`config.mk`:
```
export PLATFORM = ihp-sg13g2
export DESIGN_NAME = pwm_deadtime
export DESIGN_NICKNAME = d
export VERILOG_FILES = /design/src/rtl/pwm_deadtime.sv
export SDC_FILE = /design/constraint.sdc
export NUM_CORES = 1
export LEC_CHECK = 0
export BUFFER_PORTS_ARGS = -buffer_cell sg13g2_buf_2
export CAP_MARGIN = 0
export CELL_PAD_IN_SITES_DETAIL_PLACEMENT = 0
export CELL_PAD_IN_SITES_GLOBAL_PLACEMENT = 1
export CORE_AREA = 22 22 85 88
export CTS_CLUSTER_DIAMETER = 150
export DETAILED_ROUTE_END_ITERATION = 8
export DIE_AREA = 0 0 107 110
export GPL_TIMING_DRIVEN = 0
export PLACE_DENSITY_LB_ADDON = 0.1
export SYNTH_ARGS = -nofsm -noshare
export SYNTH_HDL_FRONTEND = slang
export SYNTH_SLANG_ARGS = --single-unit
```
`constraint.sdc`:
```
create_clock -name clk_i -period 1.2 [get_ports clk_i]
set_input_delay 0 -clock clk_i [delete_from_list [all_inputs] [get_ports clk_i]]
set_output_delay 0 -clock clk_i [all_outputs]
set_load 0.02 [all_outputs]
```
`src/rtl/pwm_deadtime.sv`:
```
// Complementary PWM output stage with programmable dead time and latched fault.
// Gate drives are decoded from the state register only, so high and low sides can never overlap.
module pwm_deadtime #(
    parameter int unsigned DT_WIDTH = 8
) (
    input  logic                clk_i,
    input  logic                rst_i,
    input  logic                en_i,
    input  logic                pwm_i,
    input  logic [DT_WIDTH-1:0] cfg_dead,
    input  logic                fault_i,
    input  logic                fault_clr_i,
    output logic                pwm_hi_o,
    output logic                pwm_lo_o,
    output logic                dead_o,
    output logic                fault_o
);

    typedef enum logic [2:0] {
        S_OFF,
        S_DT_H,
        S_HI,
        S_DT_L,
        S_LO,
        S_FAULT
    } state_e;

    state_e              state_q, state_d;
    logic [DT_WIDTH-1:0] cnt_q,   cnt_d;

    always_ff @(posedge clk_i) begin
        if (rst_i) begin
            state_q <= S_OFF;
            cnt_q   <= '0;
        end else begin
            state_q <= state_d;
            cnt_q   <= cnt_d;
        end
    end

    always_comb begin
        state_d = state_q;
        cnt_d   = cnt_q;
        if (fault_i) begin
            state_d = S_FAULT;
            cnt_d   = '0;
        end else if (state_q == S_FAULT) begin
            // Clear is only honoured once the fault source itself has gone away.
            if (fault_clr_i) begin
                state_d = S_OFF;
            end
        end else if (!en_i) begin
            state_d = S_OFF;
            cnt_d   = '0;
        end else begin
            unique case (state_q)
                S_OFF: begin
                    state_d = pwm_i ? S_DT_H : S_DT_L;
                    cnt_d   = cfg_dead;
                end
                S_DT_H: begin
                    if (!pwm_i) begin
                        state_d = S_DT_L;
                        cnt_d   = cfg_dead;
                    end else if (cnt_q == '0) begin
                        state_d = S_HI;
                    end else begin
                        cnt_d = cnt_q - DT_WIDTH'(1);
                    end
                end
                S_DT_L: begin
                    if (pwm_i) begin
                        state_d = S_DT_H;
                        cnt_d   = cfg_dead;
                    end else if (cnt_q == '0) begin
                        state_d = S_LO;
                    end else begin
                        cnt_d = cnt_q - DT_WIDTH'(1);
                    end
                end
                S_HI: begin
                    if (!pwm_i) begin
                        state_d = S_DT_L;
                        cnt_d   = cfg_dead;
                    end
                end
                S_LO: begin
                    if (pwm_i) begin
                        state_d = S_DT_H;
                        cnt_d   = cfg_dead;
                    end
                end
                default: begin
                    state_d = S_OFF;
                    cnt_d   = '0;
                end
            endcase
        end
    end

    always_comb begin
        pwm_hi_o = (state_q == S_HI);
        pwm_lo_o = (state_q == S_LO);
        dead_o   = (state_q == S_DT_H) || (state_q == S_DT_L);
        fault_o  = (state_q == S_FAULT);
    end

endmodule
```
==> results of run 1 <==
[cell usage after synthesis]
cell | n | area share (%)
buf_2 | 3 | 1.8
xor2_1 | 1 | 0.96
nor2b_1 | 7 | 4.2
xnor2_1 | 1 | 0.96
nor4_1 | 1 | 0.72
o21ai_1 | 10 | 6.0
nor4_2 | 2 | 2.9
a21oi_2 | 3 | 2.9
and4_1 | 1 | 0.96
dfrbpq_1 | 11 | 36
nand3_1 | 4 | 2.4
a21oi_1 | 17 | 10
a22oi_1 | 2 | 1.4
nor2_1 | 10 | 4.8
nand2_1 | 5 | 2.4
nand4_1 | 1 | 0.72
a21o_1 | 2 | 1.7
or2_1 | 2 | 1.2
inv_1 | 8 | 2.9
nand3b_1 | 2 | 1.7
and3_1 | 1 | 0.84
and2_1 | 4 | 2.4
a221oi_1 | 3 | 2.9
nand2b_1 | 2 | 1.2
nor3_1 | 8 | 4.8
nor2b_2 | 1 | 0.84
buf_1 | 1 | 0.48
tiehi | 1 | 0.48
[through the flow]
stage	util, %	cells	total power [mW]
3_3_place_gp	42.9	140	0.664
4_1_cts	46.0	153	0.815
3_5_place_dp	44.0	146	0.671
6_report	48.6	161	0.827
2_1_floorplan	-	124	0.621
5_1_grt	48.6	161	0.870
[metal layers]
layer	up-vias	global-route usage, %	wire [µm]	part of all wire, %
Metal2	390	10.6	1880	55
Metal4	0	0	23	0.67
Metal5	-	0	0	0
Metal3	6	6.94	1550	45
Metal1	496	-	-	-
[how the worst min path moves through the flow]
stage               cells past startpoint                 endpoint
finish                                  3    cnt_q[6]$_SDFFE_PP0P_
global route                            3  state_q[2]$_SDFFE_PP0P_
CTS                                     3    cnt_q[6]$_SDFFE_PP0P_
detailed placement                      2  state_q[0]$_SDFFE_PP0P_
global placement                        2  state_q[0]$_SDFFE_PP0P_
floorplan                               1  state_q[0]$_SDFFE_PP0P_
[report_power, final]
| group | internal, mW | switching, mW | total, mW |
|---|---|---|---|
| registers | 0.509 | 0.0118 | 0.520 |
| clock network | 0.0527 | 0.0833 | 0.136 |
| logic | 0.0825 | 0.0875 | 0.170 |
[cell usage in the layout, fill, tap and decap left out, types with 3 or more instances in the layout]
master,count
a21oi_1,17
a21oi_2,3
a221oi_1,3
and2_1,4
buf_1,11
buf_2,23
buf_4,3
dfrbpq_1,8
dfrbpq_2,3
inv_1,9
nand2_1,4
nand3_1,4
nor2_1,10
nor2b_1,7
nor3_1,7
o21ai_1,10
tiehi,11
[timing repair]
action,CTS,global route
resized for setup,4,10
endpoints found under the hold margin,3,0
endpoints found under the setup margin,10,11
pin swaps,1,3
setup buffers,1,8
hold buffers,2,0
[cells by family (layout without fill, tap and decap cells)]
group	Yosys count	count (layout)	synth area share (%)
AO/OA/AOI/OAI	37	37	25.0
XOR/XNOR	2	2	1.91
flip-flops	11	11	35.5
other	1	11	0.478
buffers and inverters	12	49	5.14
AND/OR/NAND/NOR	51	51	31.9
[sequential cells by signal, summed over array words and instances (netlist names)]
signal / cells
state_q: 3
cnt_q: 8
[area by class of cell]
| class | instances | share of cell area [%] |
|---|---|---|
| repair buffers | 33 | 16.6 |
| flip-flops and latches | 11 | 27.7 |
| clock buffers | 3 | 1.39 |
| clock inverters | 1 | 0.277 |
| inverters | 8 | 2.22 |
| plain buffers | 4 | 1.75 |
| multi-input cells | 90 | 46.0 |
| tie cells | 11 | 4.06 |
[worst register-to-register path: stages, from the launching register on]
cell and delay (ns):
dfrbpq_2 0.23, nor4_2 0.17, buf_4 0.15, buf_1 0.10, nand3_1 0.10, nor3_1 0.13
a21oi_1 0.06, o21ai_1 0.05
==> impl_results.md, run 1 <==
* CP max FO at 6
* Area of the multi-input gates at roughly 900 µm²
* DR vias/cell at ~5.5
* Cell Area, Placed at 1780 µm²
* Skew-Pair Late Insertion Delay at around 0.17 ns
* Diodes inserted at 0
* Crit path to: cnt_q[4]$_SDFFE_PP0P_
* R2r setup slk at a little over 0.07 ns
* FF-to-FF path depth at 7
* Final HPWL DP at ~2600 µm
* Worst setup SP type: flop
* MaxCap Viol Count at 0
* Worst path cell trace: nor4_2 -> buf_4 -> buf_1 -> nand3_1 -> nor3_1 -> a21oi_1 -> o21ai_1
* VDD IR max at roughly 3.7 mV
* Via count at between 800 and 900
* N_taps at 0
* Num ports at 18
* Final Hold Fails at 0
* Minimum clock period at 1.13 ns
* Largest net degree at the start of global routing at 9
* Hold Crit Start: cfg_dead[6]
* Initial Utilization at approximately 38%
* Clock root cell: buf_2
* Synth Cell Area at 1520 µm²
* DIE AREA at between 10000 and 15000 µm²
* CP startpoint: cnt_q[0]$_SDFFE_PP0P_
* First-pass GRT wire length at between 5000 and 6000 µm
* Slew HR at between 90% and 100%
* GP Congestion at approximately 0.47
* CP Capture Type: flop
* Crit Path Class: reg2reg
* Clock buffer depth at 2
* Synth cell types at 28
* Die outline width at 107 µm
* Fin Hold WS at 0.0324 ns
* Core footprint at between 4000 and 5000 µm²
* Max-slew violations at 0
* Setup Skew at about 0.0014 ns
* Initial antenna violation count at 0
* Fmax at a little under 0.9 GHz
* Run status: finished clean
* Htree depth at 1
* Slew @ Worst Pin at 0.213 ns
* WL/cell at ~21 µm
* Number of port buffers at 16
* Max-fanout violation count at 0
* Final WL at 3450 µm
* Synth Instances at about 110
* PD cells at ~420 nW/µm²
* LEAKAGE at 137 nW
* Worst reg2reg startpoint: cnt_q[0]$_SDFFE_PP0P_
* Crit-path slowest cell: dfrbpq_2
* Final Cell Area at 1970 µm²
* Setup Viol. Count Final at 0
* Fin Setup TNS at 0 ns
* CTS clk-pin slew, worst paths at roughly 0.070 ns
* FF-to-FF End: cnt_q[4]$_SDFFE_PP0P_
* Std cell rows at 17
* Layout cell share with drive strength beyond 1 at 23.6%
* DRT Pass-1 Iters at 4
* Post-route DRC at 0
* Initial DRC Count at between 40 and 50
* Global route total overflow at 0
* Mean Syn Cell Area at ~13 µm²
* Worst path max stage delay at 0.23 ns
* Reg area at roughly 540 µm²
* Hold crit path type: in2reg
* CTS tree: built
* Final worst setup slack at ~0.07 ns
* Ys Warns at 1
* # nets final at 176
* Req. time, crit path at approximately 1.2 ns
* Die Height at roughly 110 µm
* WP data arrival at around 1.2 ns
* Vias in the first global route at approximately 920
* Crit path buf inv count at 2
* Post-synthesis sequential area ratio at between 30% and 40%
* CP Depth at 7
* Worst path top cell family by delay: simple AND/OR/NAND/NOR gates
* Antenna Nets Post-Route at 0
* Dpl ws at -0.164 ns
* CTS Buf Count at 3
* # fillers at between 200 and 300
* CTS sink cnt at 11
* GR Util All Layers at between 4 and 5%
* Final worst-path cycle share at around 94%
* Synth-to-layout area growth at 29.5%
* #FFs+latches synth at 11
(Power assumes the default switching activity.)
==> run 2: changes to the inputs <==
==> constraint.sdc (replaced) <==
create_clock -name clk_i -period 1.4 [get_ports clk_i]
set_input_delay 0 -clock clk_i [delete_from_list [all_inputs] [get_ports clk_i]]
set_output_delay 0 -clock clk_i [all_outputs]
set_load 0.02 [all_outputs]
==> run 2 against run 1 <==
  * Count of clock-buffer cells in the layout unchanged
  * Clock power fell by 12%
  * Sequential cell count unchanged
  * Combinational power fell by 25%
  * Power down 16%
  * Global-route usage hardly changed
  * Hold slack got worse by 0.0034 ns
  * Worst setup slack improved by 0.12 ns
  * First-iteration DRC count rose by 13%
  * Cell area down 5.6%
  * Cell count fell by 5.0%
  * Sequential power shrank 15%
  * Critical path type unchanged
  * Critical endpoint unchanged
==> impl_results.md, run 2 (synthesis results as in run 1) <==
* Final Cell Area at ~1900 µm²
* Clock buffer depth at 2
* Hold Crit Depth at 3
* Worst reg2reg startpoint: state_q[0]$_SDFFE_PP0P_
* Commonest non-fill, non-tap cell in the layout: buf_2
* Post-route DRC at 0
* Minimum clock period at ~1.2 ns
* Req. time, crit path at 1.45 ns
* Regs by FF count: cnt_q: 8 flops, state_q: 3 flops
* Final worst-path cycle share at 86.5%
* Number of port buffers at 16
* CTS tree: built
* First-pass GRT wire length at ~5500 µm
* Vias in the first global route at between 900 and 1000
* Setup Viol. Count Final at 0
* R2r setup slk at 0.19 ns
* Metal2 Wirelength at 1830 µm
* Largest net degree at the start of global routing at 9
* Final HPWL DP at 2590 µm
* Hold Crit Start: fault_i
* Initial DRC Count at 54
* Layout cell share with drive strength beyond 1 at 19.6%
* Final Util at roughly 46%
* # fillers at between 200 and 300
* Reg area at between 500 and 600 µm²
* Setup Skew at between 0.003 and 0.004 ns
* PD cells at 372 nW/µm²
* CP Capture Type: flop
* Die outline width at roughly 110 µm
* Final WL at 3330 µm
* Diodes inserted at 0
* GP Congestion at ~0.47
* Die Height at roughly 110 µm
* Antenna Nets Post-Route at 0
* DRT Pass-1 Iters at 4
* Fin Setup TNS at 0 ns
* FF-to-FF path depth at 8
* Crit Path Class: reg2reg
* Clock root cell: buf_2
* WP data arrival at around 1.3 ns
* Max-fanout violation count at 0
* Initial Utilization at a little under two fifths
* LEAKAGE at roughly 140 nW
* Crit-path slowest cell: dfrbpq_1
* Synth-to-layout area growth at 22.2%
* Crit path buf inv count at 4
* Global route total overflow at 0
* Htree depth at 1
* CTS Buf Count at 3
* WHS Endpoint: state_q[2]$_SDFFE_PP0P_
* Area of the multi-input gates at 893 µm²
* DIE AREA at ~12000 µm²
* CP max FO at 8
* Core footprint at approximately 4000 µm²
* Via count at 868
* FF-to-FF End: cnt_q[4]$_SDFFE_PP0P_
* # nets final at about 170
* CTS clk-pin slew, worst paths at roughly 0.070 ns
* Max-slew violations at 0
* CP Depth at 8
* Skew-Pair Late Insertion Delay at ~0.17 ns
* Max reg flops at 8
* RSZ-0062 raised after global routing: false
* Worst setup SP type: flop
* Final Hold Fails at 0
* Routed wl Metal4 at 26 µm
* Cell Area, Placed at approximately 1800 µm²
* DR vias/cell at 5.67
* Slew HR at approximately nine tenths
* Std cell rows at 17
* Num ports at 18
* Biggest register: cnt_q
* Slew @ Worst Pin at approximately 0.29 ns
* GR Util All Layers at approximately 4.3%
* Most frequent cells in the layout: 24 x buf_2, 17 x a21oi_1, 11 x dfrbpq_1, 11 x tiehi
* Worst path cell trace: buf_2 -> buf_2 -> nand3_1 -> buf_2 -> buf_1 -> nor3_1 -> a21oi_1 -> o21ai_1
* Run status: finished clean
* Initial antenna violation count at 0
* WL Metal3 at about 1500 µm
* Fmax at slightly above 0.8 GHz
* VDD IR max at 3.51 mV
* Hold crit path type: in2reg
* Worst path top cell family by delay: buffers and inverters
* Worst path max stage delay at roughly 0.22 ns
* CP dominant cell by count: buf_2
* MaxCap Viol Count at 0
* CTS sink cnt at 11
* N_taps at 0
* WL/cell at around 22 µm
-- run 2: cell count changes in the layout (fill, tap and decap cells not counted), sizes merged --
cell,change
buf,-8
-- run 2: worst max-delay path by stage --
stage | from | end | slack, ns
final | state_q[0]$_SDFFE_PP0P_ | cnt_q[4]$_SDFFE_PP0P_ | 0.19
after global routing | state_q[0]$_SDFFE_PP0P_ | cnt_q[0]$_SDFFE_PP0P_ | 0.03
after CTS | state_q[0]$_SDFFE_PP0P_ | cnt_q[0]$_SDFFE_PP0P_ | 0.002
after detailed placement | state_q[0]$_SDFFE_PP0P_ | cnt_q[0]$_SDFFE_PP0P_ | 0.04
after global placement | cnt_q[0]$_SDFFE_PP0P_ | state_q[2]$_SDFFE_PP0P_ | 0.15
after floorplan | cnt_q[0]$_SDFFE_PP0P_ | state_q[2]$_SDFFE_PP0P_ | 0.34
-- run 2: per-stage QoR --
step	cells	worst slack, ns	power [mW]	hold WS, ns
global route	153	0.0273	0.725	0.0215
global placement	140	0.146	0.569	0.140
CTS	152	0.00220	0.696	0.0221
finish	153	0.189	0.691	0.0291
floorplan	124	0.336	0.532	0.0527
detailed placement	146	0.0363	0.575	0.149
-- run 2: worst reg2reg max path, delay by kind of cell, from the launching register on --
kind / cells / stage delay (ns)
buf+inv: 4 / 0.48
simple gates: 2 / 0.27
flops: 1 / 0.22
compound gates: 2 / 0.11
-- run 2: routing by layer --
layer   track usage [%]  share of wire [%]
Metal2             10.6                 55
Metal3             7.07                 44
Metal4                0               0.78
Metal5                0                  0
-- run 2: area by class of cell --
type / count / area share [%]
multi-input combinational: 90 / 48.1
sequential: 11 / 29.1
timing repair buffer: 25 / 12.5
tie: 11 / 4.31
inverter: 8 / 2.35
buffer: 4 / 1.86
clock buffer: 3 / 1.47
clock inverter: 1 / 0.294
-- run 2: repair_timing --
| action | CTS | global route |
|---|---|---|
| resized for setup | 0 | 2 |
| endpoints found under the setup margin | 0 | 8 |
| setup buffers | 0 | 1 |
| endpoints found under the hold margin | 3 | 0 |
| hold buffers | 2 | 0 |
-- run 2: power breakdown --
group / internal [mW] / switching [mW]
Clock: 0.0453 / 0.0742
Sequential: 0.434 / 0.00979
Combinational: 0.0570 / 0.0701
==> run 3: changes to the inputs <==
--- a/config.mk
+++ b/config.mk
@@ -9,10 +9,9 @@
 export CAP_MARGIN = 0
 export CELL_PAD_IN_SITES_DETAIL_PLACEMENT = 0
 export CELL_PAD_IN_SITES_GLOBAL_PLACEMENT = 1
-export CORE_AREA = 22 22 85 88
+export CORE_UTILIZATION = 38
 export CTS_CLUSTER_DIAMETER = 150
 export DETAILED_ROUTE_END_ITERATION = 8
-export DIE_AREA = 0 0 107 110
 export GPL_TIMING_DRIVEN = 0
 export PLACE_DENSITY_LB_ADDON = 0.1
 export SYNTH_ARGS = -nofsm -noshare
==> constraint.sdc (replaced) <==
create_clock -name clk_i -period 1.1 [get_ports clk_i]
set_input_delay 0 -clock clk_i [delete_from_list [all_inputs] [get_ports clk_i]]
set_output_delay 0 -clock clk_i [all_outputs]
set_load 0.02 [all_outputs]
==> run 3 against run 2 <==
  * Maximum frequency is 13% higher
  * Cell area is 15% higher
  * Clock power is 29% higher
  * Power is 34% higher
  * Via count is 11% higher
  * Cell count is 14% higher
  * Critical endpoint is now cnt_q[1]$_SDFFE_PP0P_
  * Highest routed layer unchanged
==> impl_results.md, run 3 (synthesis results as in run 1) <==
* Setup Viol. Count Final at 0
* Core footprint at 3800 µm²
* Placed Cells incl. Taps at between 100 and 150
* Biggest register: cnt_q
* Fmax at 0.932 GHz
* Setup Skew at 0.00153 ns
* Final Cell Area at roughly 2100 µm²
* CTS sink cnt at 11
* Hold crit path type: in2reg
* Antenna Nets Post-Route at 0
* Regs by FF count: cnt_q: 8 flops, state_q: 3 flops
* Final Hold Fails at 0
* Worst setup SP type: flop
* MaxCap Viol Count at 0
* Die Height at about 100 µm
* First-pass GRT wire length at ~5400 µm
* Worst reg2reg startpoint: cnt_q[1]$_SDFFE_PP0P_
* Net Sw Frac at 23.0%
* Most frequent cells in the layout: 26 x buf_2, 21 x buf_1, 15 x a21oi_1, 11 x tiehi
* Minimum clock period at 1.07 ns
* Cell Area, Placed at approximately 1800 µm²
* Num ports at 18
* Synth-to-layout area growth at 40.6%
* Max-slew violations at 0
* DRT Pass-1 Iters at 4
* Skew-Pair Late Insertion Delay at 0.17 ns
* CP max FO at 5
* Switching power at 212 µW
* DR vias/cell at 5.52
* Number of port buffers at 16
* Initial Utilization at around two fifths
* DIE AREA at 9640 µm²
* LEAKAGE at 113 nW
* Layout cell share with drive strength beyond 1 at about 28%
* GP Congestion at 0.454
* Die outline width at around 98 µm
* Sequential power share at approximately three fifths
* Clock buffer depth at 2
* Post-route DRC at 0
* Max reg flops at 8
* CTS Buf Count at 3
* WP data arrival at around 1.1 ns
* Std cell rows at 16
* Commonest non-fill, non-tap cell in the layout: buf_2
* Max-fanout violation count at 0
* Diodes inserted at 0
* Final std cells w/o fill at roughly 170
* RSZ-0062 raised after global routing: true
* Vias in the first global route at 879
* Hold Crit Start: cfg_dead[5]
* Fin Hold WS at ~0.032 ns
* Clock share of power at between 10% and 20%
* Final worst-path cycle share at 97.5%
* Crit Path Class: reg2reg
* Htree depth at 1
* WL/cell at just over 20 µm
* Clock root cell: buf_2
* Initial DRC Count at 29
* Final HPWL DP at around 2400 µm
* CP Capture Type: flop
* Global route total overflow at 0
* Via count at 960
* Dpl ws at -0.269 ns
* Slew HR at between 80% and 90%
* Final WL at about 3500 µm
* CTS clk-pin slew, worst paths at 0.07 ns
* CP startpoint: cnt_q[1]$_SDFFE_PP0P_
* Internal cell power at around 700 µW
* Combinational power share at between 20 and 25%
* VDD IR max at between 2 and 2.5 mV
* CTS tree: built
* # nets final at 189
* Largest net degree at the start of global routing at 9
* Final worst setup slack at 0.0275 ns
* Slew @ Worst Pin at 0.293 ns
* Req. time, crit path at between 1 and 1.5 ns
* N_taps at 0
* PD cells at between 400 and 500 nW/µm²
* GR Util All Layers at under 10%
* Initial antenna violation count at 0
* Run status: finished clean
## run 3: path summary, 6_finish.rpt
kind	end	slack, ns	depth (start not counted)
worst max register to register	cnt_q[1]$_SDFFE_PP0P_	0.03	10
worst max-delay path	cnt_q[1]$_SDFFE_PP0P_	0.03	10
worst min register to register	cnt_q[2]$_SDFFE_PP0P_	0.34	2
worst min-delay path	cnt_q[5]$_SDFFE_PP0P_	0.03	3
## run 3: what timing repair did
action                                  CTS  global route
endpoints found under the setup margin   11            11
hold buffers                              2             0
endpoints found under the hold margin     3             0
setup buffers                             4            20
resized for setup                        15            10
pin swaps                                 2            12
## run 3: stage by stage
step | utilization [%] | power [mW] | setup TNS (ns)
floorplan | - | 0.678 | 0
global placement | 45.6 | 0.721 | -0.608
detailed placement | 46.8 | 0.729 | -1.74
CTS | 50.8 | 0.898 | 0
global route | 56.1 | 0.967 | -0.179
finish | 56.1 | 0.922 | 0
## run 3: cell type report
cell class	count	area, µm²
multi-input cells	90	951
tie cells	11	79.8
fillers	236	1670
clock inverters	1	5.44
inverters	8	43.5
clock buffers	3	27.2
repair buffers	46	430
flip-flops and latches	11	546
plain buffers	4	49.0
## run 3: power by group through the flow
stage | logic [mW] | registers (mW) | clock network [mW]
5_1_grt | 0.222 | 0.566 | 0.179
6_report | 0.201 | 0.566 | 0.155
2_1_floorplan | 0.105 | 0.573 | 0
3_3_place_gp | 0.145 | 0.576 | 0
3_5_place_dp | 0.152 | 0.576 | 0
4_1_cts | 0.170 | 0.566 | 0.162
## run 3: per-layer routing
layer,GRT usage (%),vias up,routed length [µm]
Metal1,-,524,-
Metal2,12.9,416,1960
Metal3,8.09,20,1450
Metal4,0,0,93
Metal5,0,-,0
## run 3: critical path, stage by stage, from the launching register on
cell and delay, ns:
dfrbpq_2 0.23, buf_1 0.07, buf_1 0.06, buf_1 0.06, buf_1 0.06, buf_1 0.06, buf_1 0.06, buf_2 0.07
nor4_2 0.15, a21oi_1 0.06, a21oi_1 0.07
